## config.mk

```make
export PLATFORM = ihp-sg13g2
export DESIGN_NAME = memory_writer
export DESIGN_NICKNAME = d
export VERILOG_FILES = /design/src/rtl/memory_writer_pkg.sv /design/src/rtl/memory_writer_img_pos.sv /design/src/rtl/memory_writer.sv
export SDC_FILE = /design/constraint.sdc
export NUM_CORES = 1
export LEC_CHECK = 0
export BUFFER_PORTS_ARGS = -buffer_cell sg13g2_buf_2
export CAP_MARGIN = 20
export CORE_UTILIZATION = 55
export DETAILED_ROUTE_END_ITERATION = 8
export GPL_ROUTABILITY_DRIVEN = 0
export GPL_TIMING_DRIVEN = 0
export PLACE_DENSITY_LB_ADDON = 0.15
export SLEW_MARGIN = 0
export SYNTH_ARGS = -nofsm -noshare
export SYNTH_HDL_FRONTEND = slang
export SYNTH_SLANG_ARGS = --single-unit
```

## constraint.sdc

```tcl
create_clock -name clk -period 1.67 [get_ports clk]
set_clock_uncertainty 0.2 [all_clocks]
set_input_delay 0.2505 -clock clk [delete_from_list [all_inputs] [get_ports clk]]
set_output_delay 0.2505 -clock clk [all_outputs]
set_load 0.01 [all_outputs]
```

## src/rtl/memory_writer_pkg.sv

```systemverilog
// Shared types and widths for the frame writer: FSM state codes and bus widths.
package memory_writer_pkg;
  localparam int ADDR_W = 19;
  localparam int PIX_W  = 8;
  localparam int CNT_W  = 10;

  typedef logic [1:0] state_t;
  localparam state_t S_IDLE  = 2'd0;
  localparam state_t S_WRITE = 2'd1;
  localparam state_t S_DONE  = 2'd2;
endpackage

```

## src/rtl/memory_writer_img_pos.sv

```systemverilog
// img_pos_counter: row/column position of the next pixel to be written.
// Column wraps at MAX_COL-1 and bumps the row; row wraps at MAX_ROW-1.
module img_pos_counter
  import memory_writer_pkg::*;
#(
  parameter int MAX_ROW = 540,
  parameter int MAX_COL = 540
) (
  input  logic             clk,
  input  logic             rst,
  input  logic             clear_i,
  input  logic             advance_i,
  output logic [CNT_W-1:0] row_o,
  output logic [CNT_W-1:0] col_o
);

  logic [CNT_W-1:0] r_row;
  logic [CNT_W-1:0] r_col;

  always_ff @(posedge clk) begin
    if (rst || clear_i) begin
      r_row <= '0;
      r_col <= '0;
    end else if (advance_i) begin
      if (r_col == CNT_W'(MAX_COL - 1)) begin
        r_col <= '0;
        if (r_row == CNT_W'(MAX_ROW - 1)) r_row <= '0;
        else                              r_row <= r_row + 1'b1;
      end else begin
        r_col <= r_col + 1'b1;
      end
    end
  end

  assign row_o = r_row;
  assign col_o = r_col;

endmodule

```

## src/rtl/memory_writer.sv

```systemverilog
// Streams one frame of pixels into a BRAM port, one registered write per accepted pixel.
// Optional row-end pulse output enabled by macro MEMORY_WRITER_ROW_DONE_EN.
module memory_writer
  import memory_writer_pkg::*;
#(
  parameter int MAX_ROW = 540,
  parameter int MAX_COL = 540
) (
  input  logic              clk,
  input  logic              rst,
  input  logic [PIX_W-1:0]  data_i,
  input  logic              data_en_i,
  input  logic              start_i,
  output logic              ena_o,
  output logic              wea_o,
  output logic [ADDR_W-1:0] addr_o,
  output logic [PIX_W-1:0]  d2mem_o,
  output logic              busy_o,
  output logic              write_done_o,
  output logic              err_o,
  output logic [CNT_W-1:0]  cnt_img_row_o,
  output logic [CNT_W-1:0]  cnt_img_col_o
`ifdef MEMORY_WRITER_ROW_DONE_EN
  ,
  output logic              row_done_o
`endif
);

  localparam logic [ADDR_W-1:0] LAST_ADDR = ADDR_W'(MAX_ROW * MAX_COL - 1);

  if (MAX_ROW * MAX_COL > (1 << ADDR_W)) begin : g_size_check
    $error("memory_writer: MAX_ROW*MAX_COL does not fit the 19-bit address space");
  end

  state_t            r_state;
  logic [ADDR_W-1:0] r_wr_addr;
  logic [ADDR_W-1:0] r_addr;
  logic [PIX_W-1:0]  r_data;
  logic              r_we;
  logic              r_done;
  logic              r_err;
  logic [CNT_W-1:0]  r_cnt_row;
  logic [CNT_W-1:0]  r_cnt_col;

  logic              w_start;
  logic              w_accept;
  logic              w_last;
  logic              w_stray;
  logic [CNT_W-1:0]  w_row;
  logic [CNT_W-1:0]  w_col;

  assign w_start  = (r_state == S_IDLE) && start_i;
  assign w_accept = (r_state == S_WRITE) && data_en_i;
  assign w_last   = w_accept && (r_wr_addr == LAST_ADDR);
  assign w_stray  = data_en_i && (r_state != S_WRITE);

  img_pos_counter #(
    .MAX_ROW (MAX_ROW),
    .MAX_COL (MAX_COL)
  ) u_pos (
    .clk       (clk),
    .rst       (rst),
    .clear_i   (w_start),
    .advance_i (w_accept),
    .row_o     (w_row),
    .col_o     (w_col)
  );

  always_ff @(posedge clk) begin
    if (rst) begin
      r_state   <= S_IDLE;
      r_wr_addr <= '0;
      r_addr    <= '0;
      r_data    <= '0;
      r_we      <= 1'b0;
      r_done    <= 1'b0;
      r_err     <= 1'b0;
      r_cnt_row <= '0;
      r_cnt_col <= '0;
    end else begin
      r_we   <= w_accept;
      r_data <= w_accept ? data_i : '0;
      r_done <= w_last;

      // Address/position outputs hold between strobes; the final pixel leaves r_wr_addr at LAST_ADDR.
      if (w_accept) begin
        r_addr    <= r_wr_addr;
        r_cnt_row <= w_row;
        r_cnt_col <= w_col;
        if (!w_last) r_wr_addr <= r_wr_addr + 1'b1;
      end
      if (w_start) r_wr_addr <= '0;

      // A pixel arriving with the start request is dropped, so it still counts as stray.
      if (w_start)      r_err <= data_en_i;
      else if (w_stray) r_err <= 1'b1;

      case (r_state)
        S_IDLE:  if (start_i) r_state <= S_WRITE;
        S_WRITE: if (w_last)  r_state <= S_DONE;
        default: r_state <= S_IDLE;
      endcase
    end
  end

`ifdef MEMORY_WRITER_ROW_DONE_EN
  logic r_row_done;

  always_ff @(posedge clk) begin
    if (rst) r_row_done <= 1'b0;
    else     r_row_done <= w_accept && (w_col == CNT_W'(MAX_COL - 1));
  end

  assign row_done_o = r_row_done;
`endif

  assign ena_o         = r_we;
  assign wea_o         = r_we;
  assign addr_o        = r_addr;
  assign d2mem_o       = r_data;
  assign busy_o        = (r_state == S_WRITE);
  assign write_done_o  = r_done;
  assign err_o         = r_err;
  assign cnt_img_row_o = r_cnt_row;
  assign cnt_img_col_o = r_cnt_col;

endmodule

```

==> impl_metrics.tcl, run 1 <==
set metrics [dict create \
    status "complete, but fails checks" \
    violations "fanout limit" \
    ios 64 \
    power_density_nw_per_um2 455 \
    hold_path_class "input port to flop" \
    synth_area_per_cell_um2 17.6 \
    vdd_drop_max_uv 6300 \
    cap_viol_max_count 0 \
    yosysTopAreaCellShare 0.583 \
    num_rows 30 \
    grt_max_degree 17 \
    clock_latency_ns 0.34 \
    postLayoutSetupSlackWorst_ns 0.0630 \
    core_region_area_um2 13300 \
    finalSetupTns_ns 0 \
    holdPathStages 4 \
    slew_violations 0 \
    clk_path_buf_depth 2 \
    post-dp-hpwl_um 10300 \
    post-route-cell-area_um2 9610 \
    vias 3375 \
    hold_viol_final 0 \
    ys_seq_area_frac 0.583 \
    detail_route.vias_per_cell 5.27 \
    detail_route.iter0.violations 154 \
    crit_path_start_kind "flop" \
    period_needed_ns 1.61 \
    ant_nets 0 \
    cts_tree "built" \
    min_from "data_en_i" \
    setup_violations 0 \
    area_growth_pct 25.7 \
    dieWidth_um 153 \
    antennaDiodeCount 0 \
    place_area_um2 9000 \
    drive_above_1_share 0.158 \
    grt_pass1_wl_um 22100 \
    clk_pin_slew_ns 0.04 \
    taps 0 \
    r2r-start "u_pos.col_o[6]$_SDFFE_PP0P_" \
    yosysUniqueCellTypes 34 \
    grt.overflow.total 0 \
    required_ns 1.68 \
    root_buffer "buf_4" \
    fmax_mhz 622 \
    antenna_found_initial 0 \
    path_class "flop to flop" \
    fillers 644 \
    grt_pass1_vias 3503 \
    yosys_warnings 1 \
    r2r_slack_ns 0.06 \
    synth_area_um2 7640 \
    stdcell_count 641 \
    crit_path_end_kind "flop" \
    r2r_cells 8 \
    io_buffer_count 62 \
    crit_start "u_pos.col_o[6]$_SDFFE_PP0P_" \
    min_to "err_o$_SDFFE_PP0P_" \
    final_nets 650 \
    cellLeakagePower_uw 0.277 \
    netlist_instances 435 \
    cts_buffers 17 \
    pre_cts_ws_ns -0.101 \
    grt_usage 0.0821 \
    yosys_register_bits 91 \
    drc 0 \
    finalCritPeriodShare 0.962 \
    cts.sinks 91 \
    h-tree-depth 4 \
    dieArea_um2 23400 \
    synthTopCellsByArea "dfrbpq_1, nand2_1, a21oi_1" \
    timing.rr.end "u_pos.row_o[7]$_SDFFE_PP0P_" \
    dp_cells 607 \
    cp.arrival_ns 1.62 \
    die_h_um 153 \
    routed_wl_um 13500 \
    wire_per_inst_um 21.0 \
    initial_core_util 0.573 \
    crit_fanout 8 \
    drv_fanout 1 \
    max-slew-margin-rel 0.871 \
    yosys.area.top_type "dfrbpq_1" \
    tightest_slew_ns 0.323 \
    dr.pass1.iters 4 \
]
[sequential cells by signal, summed over array words and instances, names as in the netlist]
signal         count
ena_o              1
r_wr_addr         19
u_pos.col_o       10
u_pos.row_o       10
d2mem_o            8
r_state            2
write_done_o       1
addr_o            19
cnt_img_col_o     10
err_o              1
cnt_img_row_o     10
[metrics by stage]
step	total power [uW]	hold WS, ns	util
after floorplan	3070	0.0746	-
after global placement	3110	0.0860	0.664
after detailed placement	3120	0.0891	0.675
after CTS	4390	0.00388	0.719
after global routing	4500	0.00321	0.721
final	4380	0.0183	0.721
[routing by layer]
layer   vias to the layer above  GRT usage  wire length (um)
Metal5                        -          0                 0
Metal4                        0          0               225
Metal3                       55      0.120              5410
Metal2                     1478      0.220              7820
Metal1                     1842          -                 -
[repair_timing]
item	in CTS	in global routing
resized for setup	2	3
hold endpoints to repair	9	0
pin swaps	2	1
hold buffers	9	0
setup endpoints to repair	19	14
setup buffers	2	2
[worst max-delay path, stage by stage (launching register included)]
cell	delay (ns)
dfrbpq_1	0.24
nor4_2	0.17
nand4_1	0.18
or3_1	0.19
buf_4	0.10
buf_16	0.08
buf_2	0.11
or3_1	0.14
a21oi_1	0.08
[cell type report]
type,count,area [um^2],area share
Multi-Input combinational cell,309,2880,0.300
Clock buffer,17,392,0.0408
Buffer,25,254,0.0264
Tie cell,91,660,0.0687
Sequential cell,91,4460,0.464
Clock inverter,5,27.2,0.00283
Timing Repair Buffer,95,889,0.0925
Inverter,8,43.5,0.00453
[worst max-delay path by stage]
stage | endpoint | slack, ns | cells past startpoint
after floorplan | u_pos.row_o[7]$_SDFFE_PP0P_ | 0.28 | 7
after detailed placement | d2mem_o[3]$_SDFF_PP0_ | -0.10 | 8
after global routing | u_pos.row_o[7]$_SDFFE_PP0P_ | -0.009 | 8
after global placement | u_pos.col_o[9]$_SDFFE_PP0P_ | 0.08 | 7
after CTS | u_pos.row_o[7]$_SDFFE_PP0P_ | 0.002 | 8
final | u_pos.row_o[7]$_SDFFE_PP0P_ | 0.06 | 8
[cell usage after synthesis, drive strengths merged]
cell,n
inv,8
tiehi,1
xnor2,15
and4,2
nor2,41
and3,1
a21oi,51
o21ai,11
a21o,1
nand3,13
nor4,11
nand4,7
and2,14
xor2,10
mux2,1
nor3,11
or4,2
nand2b,4
nand3b,2
buf,26
dfrbpq,91
nor2b,5
nand2,94
or3,9
or2,4
[cell usage in the layout (no fill, tap or decap)]
| cell | instances |
|---|---|
| nor3_1 | 10 |
| or4_1 | 2 |
| xor2_1 | 10 |
| or3_1 | 5 |
| o21ai_1 | 11 |
| dlygate4sd3_1 | 9 |
| or2_1 | 4 |
| buf_4 | 3 |
| nand2_1 | 94 |
| nand3_1 | 13 |
| buf_16 | 1 |
| nand3b_1 | 2 |
| nor2b_2 | 1 |
| buf_1 | 40 |
| a21oi_1 | 50 |
| and4_1 | 2 |
| buf_2 | 67 |
| nor3_2 | 1 |
| tiehi | 91 |
| nor2_1 | 41 |
| buf_8 | 17 |
| and2_1 | 14 |
| mux2_1 | 1 |
| and3_1 | 1 |
| nor2b_1 | 4 |
| or3_2 | 4 |
| nand2b_1 | 4 |
| nor4_1 | 6 |
| nor4_2 | 5 |
| dfrbpq_1 | 90 |
| xnor2_1 | 15 |
| inv_1 | 13 |
| a21oi_2 | 1 |
| dfrbpq_2 | 1 |
| nand4_1 | 7 |
| a21o_1 | 1 |
[cells by family after synthesis]
| kind of cell | after synthesis | share of synthesized area |
|---|---|---|
| multiplexers | 1 | 0.00237 |
| other | 1 | 0.000950 |
| buffers and inverters | 34 | 0.0399 |
| XOR/XNOR | 25 | 0.0475 |
| AO/OA/AOI/OAI | 63 | 0.0760 |
| AND/OR/NAND/NOR | 220 | 0.250 |
| flip-flops | 91 | 0.583 |
[report_power, final]
| part | total, uW | internal [uW] | switching [uW] |
|---|---|---|---|
| combinational | 142 | 48.5 | 93.2 |
| sequential | 2960 | 2960 | 4.43 |
| clock | 1270 | 732 | 539 |
Note: power is estimated with default switching activity, not from simulation.
==> inputs of run 2 (changes only) <==
--- a/config.mk
+++ b/config.mk
@@ -12,7 +12,9 @@
 export GPL_ROUTABILITY_DRIVEN = 0
 export GPL_TIMING_DRIVEN = 0
 export PLACE_DENSITY_LB_ADDON = 0.15
+export SETUP_SLACK_MARGIN = 0.2
 export SLEW_MARGIN = 0
 export SYNTH_ARGS = -nofsm -noshare
 export SYNTH_HDL_FRONTEND = slang
+export SYNTH_HIERARCHICAL = 1
 export SYNTH_SLANG_ARGS = --single-unit
==> run 2 against run 1 <==
Compared with the run above:
- synthesized cell count is 3.0% higher
- sequential power hardly changed
- the flow finishes with violations (fanout limit, setup timing)
- final area is 7.3% higher
- clock power hardly changed
- largest power group unchanged
- sequential cell count stayed put
- critical path depth is 5 higher
==> impl_metrics.tcl, run 2 <==
set metrics [dict create \
    status "complete, but fails checks" \
    violations "fanout limit, setup timing" \
    io_buffer_count 63 \
    fmax_mhz 546 \
    netlist_instances 448 \
    min_from "data_en_i" \
    core_region_area_um2 13400 \
    stdcell_count 684 \
    path_class "flop to flop" \
    synthTopCellsByArea "dfrbpq_1, nand2_1, a21oi_1" \
    ios 64 \
    synth_area_um2 7730 \
    clock_latency_ns 0.34 \
    synth_area_per_cell_um2 17.3 \
    pre_cts_ws_ns -0.667 \
    utilization 0.770 \
    crit_path_start_kind "flop" \
    drive_above_1_share 0.192 \
    hold_path_class "input port to flop" \
    root_buffer "buf_4" \
    finalCritPeriodShare 1.10 \
    cts.sinks 91 \
    grt_pass1_vias 3711 \
    clk_pin_slew_ns 0.04 \
    min_to "r_wr_addr[5]$_SDFFE_PP0P_" \
    r2r_cells 13 \
    tightest_slew_ns 0.410 \
    holdPathStages 4 \
    drc 0 \
    yosys_warnings 4 \
    area_growth_pct 33.4 \
    fillers 589 \
    slowest_delay_ns 0.19 \
    muxShareOfSynthArea 0.0211 \
    yosysTopAreaCellShare 0.576 \
    ant_nets 0 \
    yosys_register_bits 91 \
    grt.overflow.total 0 \
    drv_fanout 1 \
    final_nets 693 \
    grt_pass1_wl_um 23500 \
    crit_path_end_kind "flop" \
    taps 0 \
    hold_viol_final 0 \
    crit_fanout 4 \
    clk_path_buf_depth 2 \
    grt_max_degree 17 \
    detail_route.iter0.violations 320 \
    r2r-start "r_state[1]$_SDFFE_PP0P_" \
    postLayoutSetupSlackWorst_ns -0.161 \
    synthXorXnorAreaFrac 0.0263 \
    dieArea_um2 23600 \
    period_needed_ns 1.83 \
    vias 3718 \
    antennaDiodeCount 0 \
    synth_comb_area_leader "simple AND/OR/NAND/NOR gates" \
    slew_violations 0 \
    ys.flop_type "dfrbpq_1" \
    cpMostUsedCell "buf_16" \
    die_h_um 154 \
    wire_per_inst_um 22.5 \
    post-dp-hpwl_um 10600 \
    dieWidth_um 154 \
    r2r_slack_ns -0.16 \
    cap_viol_max_count 0 \
    ys_top_cells_by_count "nand2_1, dfrbpq_1, a21oi_1" \
    dp_cells 620 \
    initial_core_util 0.578 \
    detail_route.vias_per_cell 5.44 \
    setup_violations 18 \
    power_density_nw_per_um2 431 \
    yosys.area.top_type "dfrbpq_1" \
    rsz0062_at_grt "true" \
    cts_tree "built" \
    grt_usage 0.0874 \
    finalSetupTns_ns -1.35 \
    dr.pass1.iters 4 \
    h-tree-depth 4 \
    ys_seq_area_frac 0.576 \
    critPathSlowestCell "dfrbpq_2" \
    synth_most_common_cell "nand2_1" \
    cp.arrival_ns 1.86 \
    mostFrequentLayoutCells "nand2_1, tiehi, dfrbpq_1, buf_2, a21oi_1" \
    synth_compound_area_frac 0.0927 \
    required_ns 1.69 \
    regArea_um2 4460 \
    vdd_drop_max_uv 8580 \
    yosys.area_share.simple 0.247 \
    total_power_uw 4450 \
    cp_cell_sequence "nand3b_1 > buf_2 > buf_8 > buf_16 > inv_8 > buf_16 > buf_16 > nand4_1 > buf_2 > nor4_2 > buf_1 > nand3_1 > mux2_1" \
    timing.rr.end "u_pos/row_o[6]$_SDFFE_PP0P_" \
    antenna_found_initial 0 \
    num_rows 30 \
    cts_buffers 17 \
    multiInputGateArea_um2 3050 \
    max-slew-margin-rel 0.837 \
    yosysUniqueCellTypes 29 \
    cellLeakagePower_uw 0.251 \
    routed_wl_um 15400 \
]
==> run 2: changes by cell type after synthesis, moves of 7 or more <==
cell,delta
xor2_1,-7
nor2_1,-7
or4_1,+9
a21oi_1,+13
inv_1,+7
mux2_1,+8
==> run 2: cell families after synthesis <==
family / count (synthesis)
simple gates: 216
flops: 91
compound gates: 78
buf+inv: 38
xor+xnor: 14
mux: 9
other cells: 2
==> run 2: timing repair <==
item | 4_1_cts | 5_1_grt
setup endpoints to repair | 60 | 73
pin swaps | 9 | 13
setup buffers | 16 | 16
gates resized for setup | 20 | 34
endpoints found under the hold margin | 11 | 0
hold buffers | 10 | 0
==> run 2: final cells by class <==
cell class,instances,area share
inverter,15,0.00915
sequential,91,0.432
timing repair buffer,125,0.132
clock inverter,5,0.00264
tie,91,0.0640
multi-input combinational,317,0.296
clock buffer,17,0.0380
buffer,23,0.0257
==> run 2: worst max path at each step <==
stage / start / to / cells after the start
6_report: r_state[1]$_SDFFE_PP0P_ / u_pos/row_o[6]$_SDFFE_PP0P_ / 13
5_1_grt: r_state[1]$_SDFFE_PP0P_ / u_pos/row_o[6]$_SDFFE_PP0P_ / 13
4_1_cts: r_state[1]$_SDFFE_PP0P_ / u_pos/row_o[7]$_SDFFE_PP0P_ / 12
3_5_place_dp: data_en_i / u_pos/row_o[7]$_SDFFE_PP0P_ / 12
3_3_place_gp: data_en_i / u_pos/row_o[7]$_SDFFE_PP0P_ / 10
2_1_floorplan: data_en_i / u_pos/row_o[9]$_SDFFE_PP0P_ / 10
==> run 2: through the flow <==
stage	cell area (um^2)	hold slack, ns
after floorplan	8460	0.0833
after global placement	9030	0.0862
after detailed placement	9170	0.0893
after CTS	10000	0.00886
after global routing	10300	0.0251
final	10300	0.0357
==> run 2: per-layer routing <==
metal | vias up | global-route usage | wire (um)
Metal5 | - | 0 | 4
Metal3 | 86 | 0.132 | 6690
Metal1 | 1968 | - | -
Metal2 | 1662 | 0.226 | 8290
Metal4 | 2 | 0.00329 | 388
==> run 2: report_power, final <==
group / switching (uW) / internal [uW] / total, uW
clock network: 549 / 732 / 1280
registers: 4.64 / 2960 / 2960
logic: 115 / 87.3 / 202
==> run 2: worst max-delay path: cells and delay by family, from the launching register on <==
| family | cells | cell delay (ns) |
|---|---|---|
| DFF | 1 | 0.19 |
| and+or+nand+nor | 4 | 0.51 |
| buffers and inverters | 8 | 0.66 |
| muxes | 1 | 0.15 |
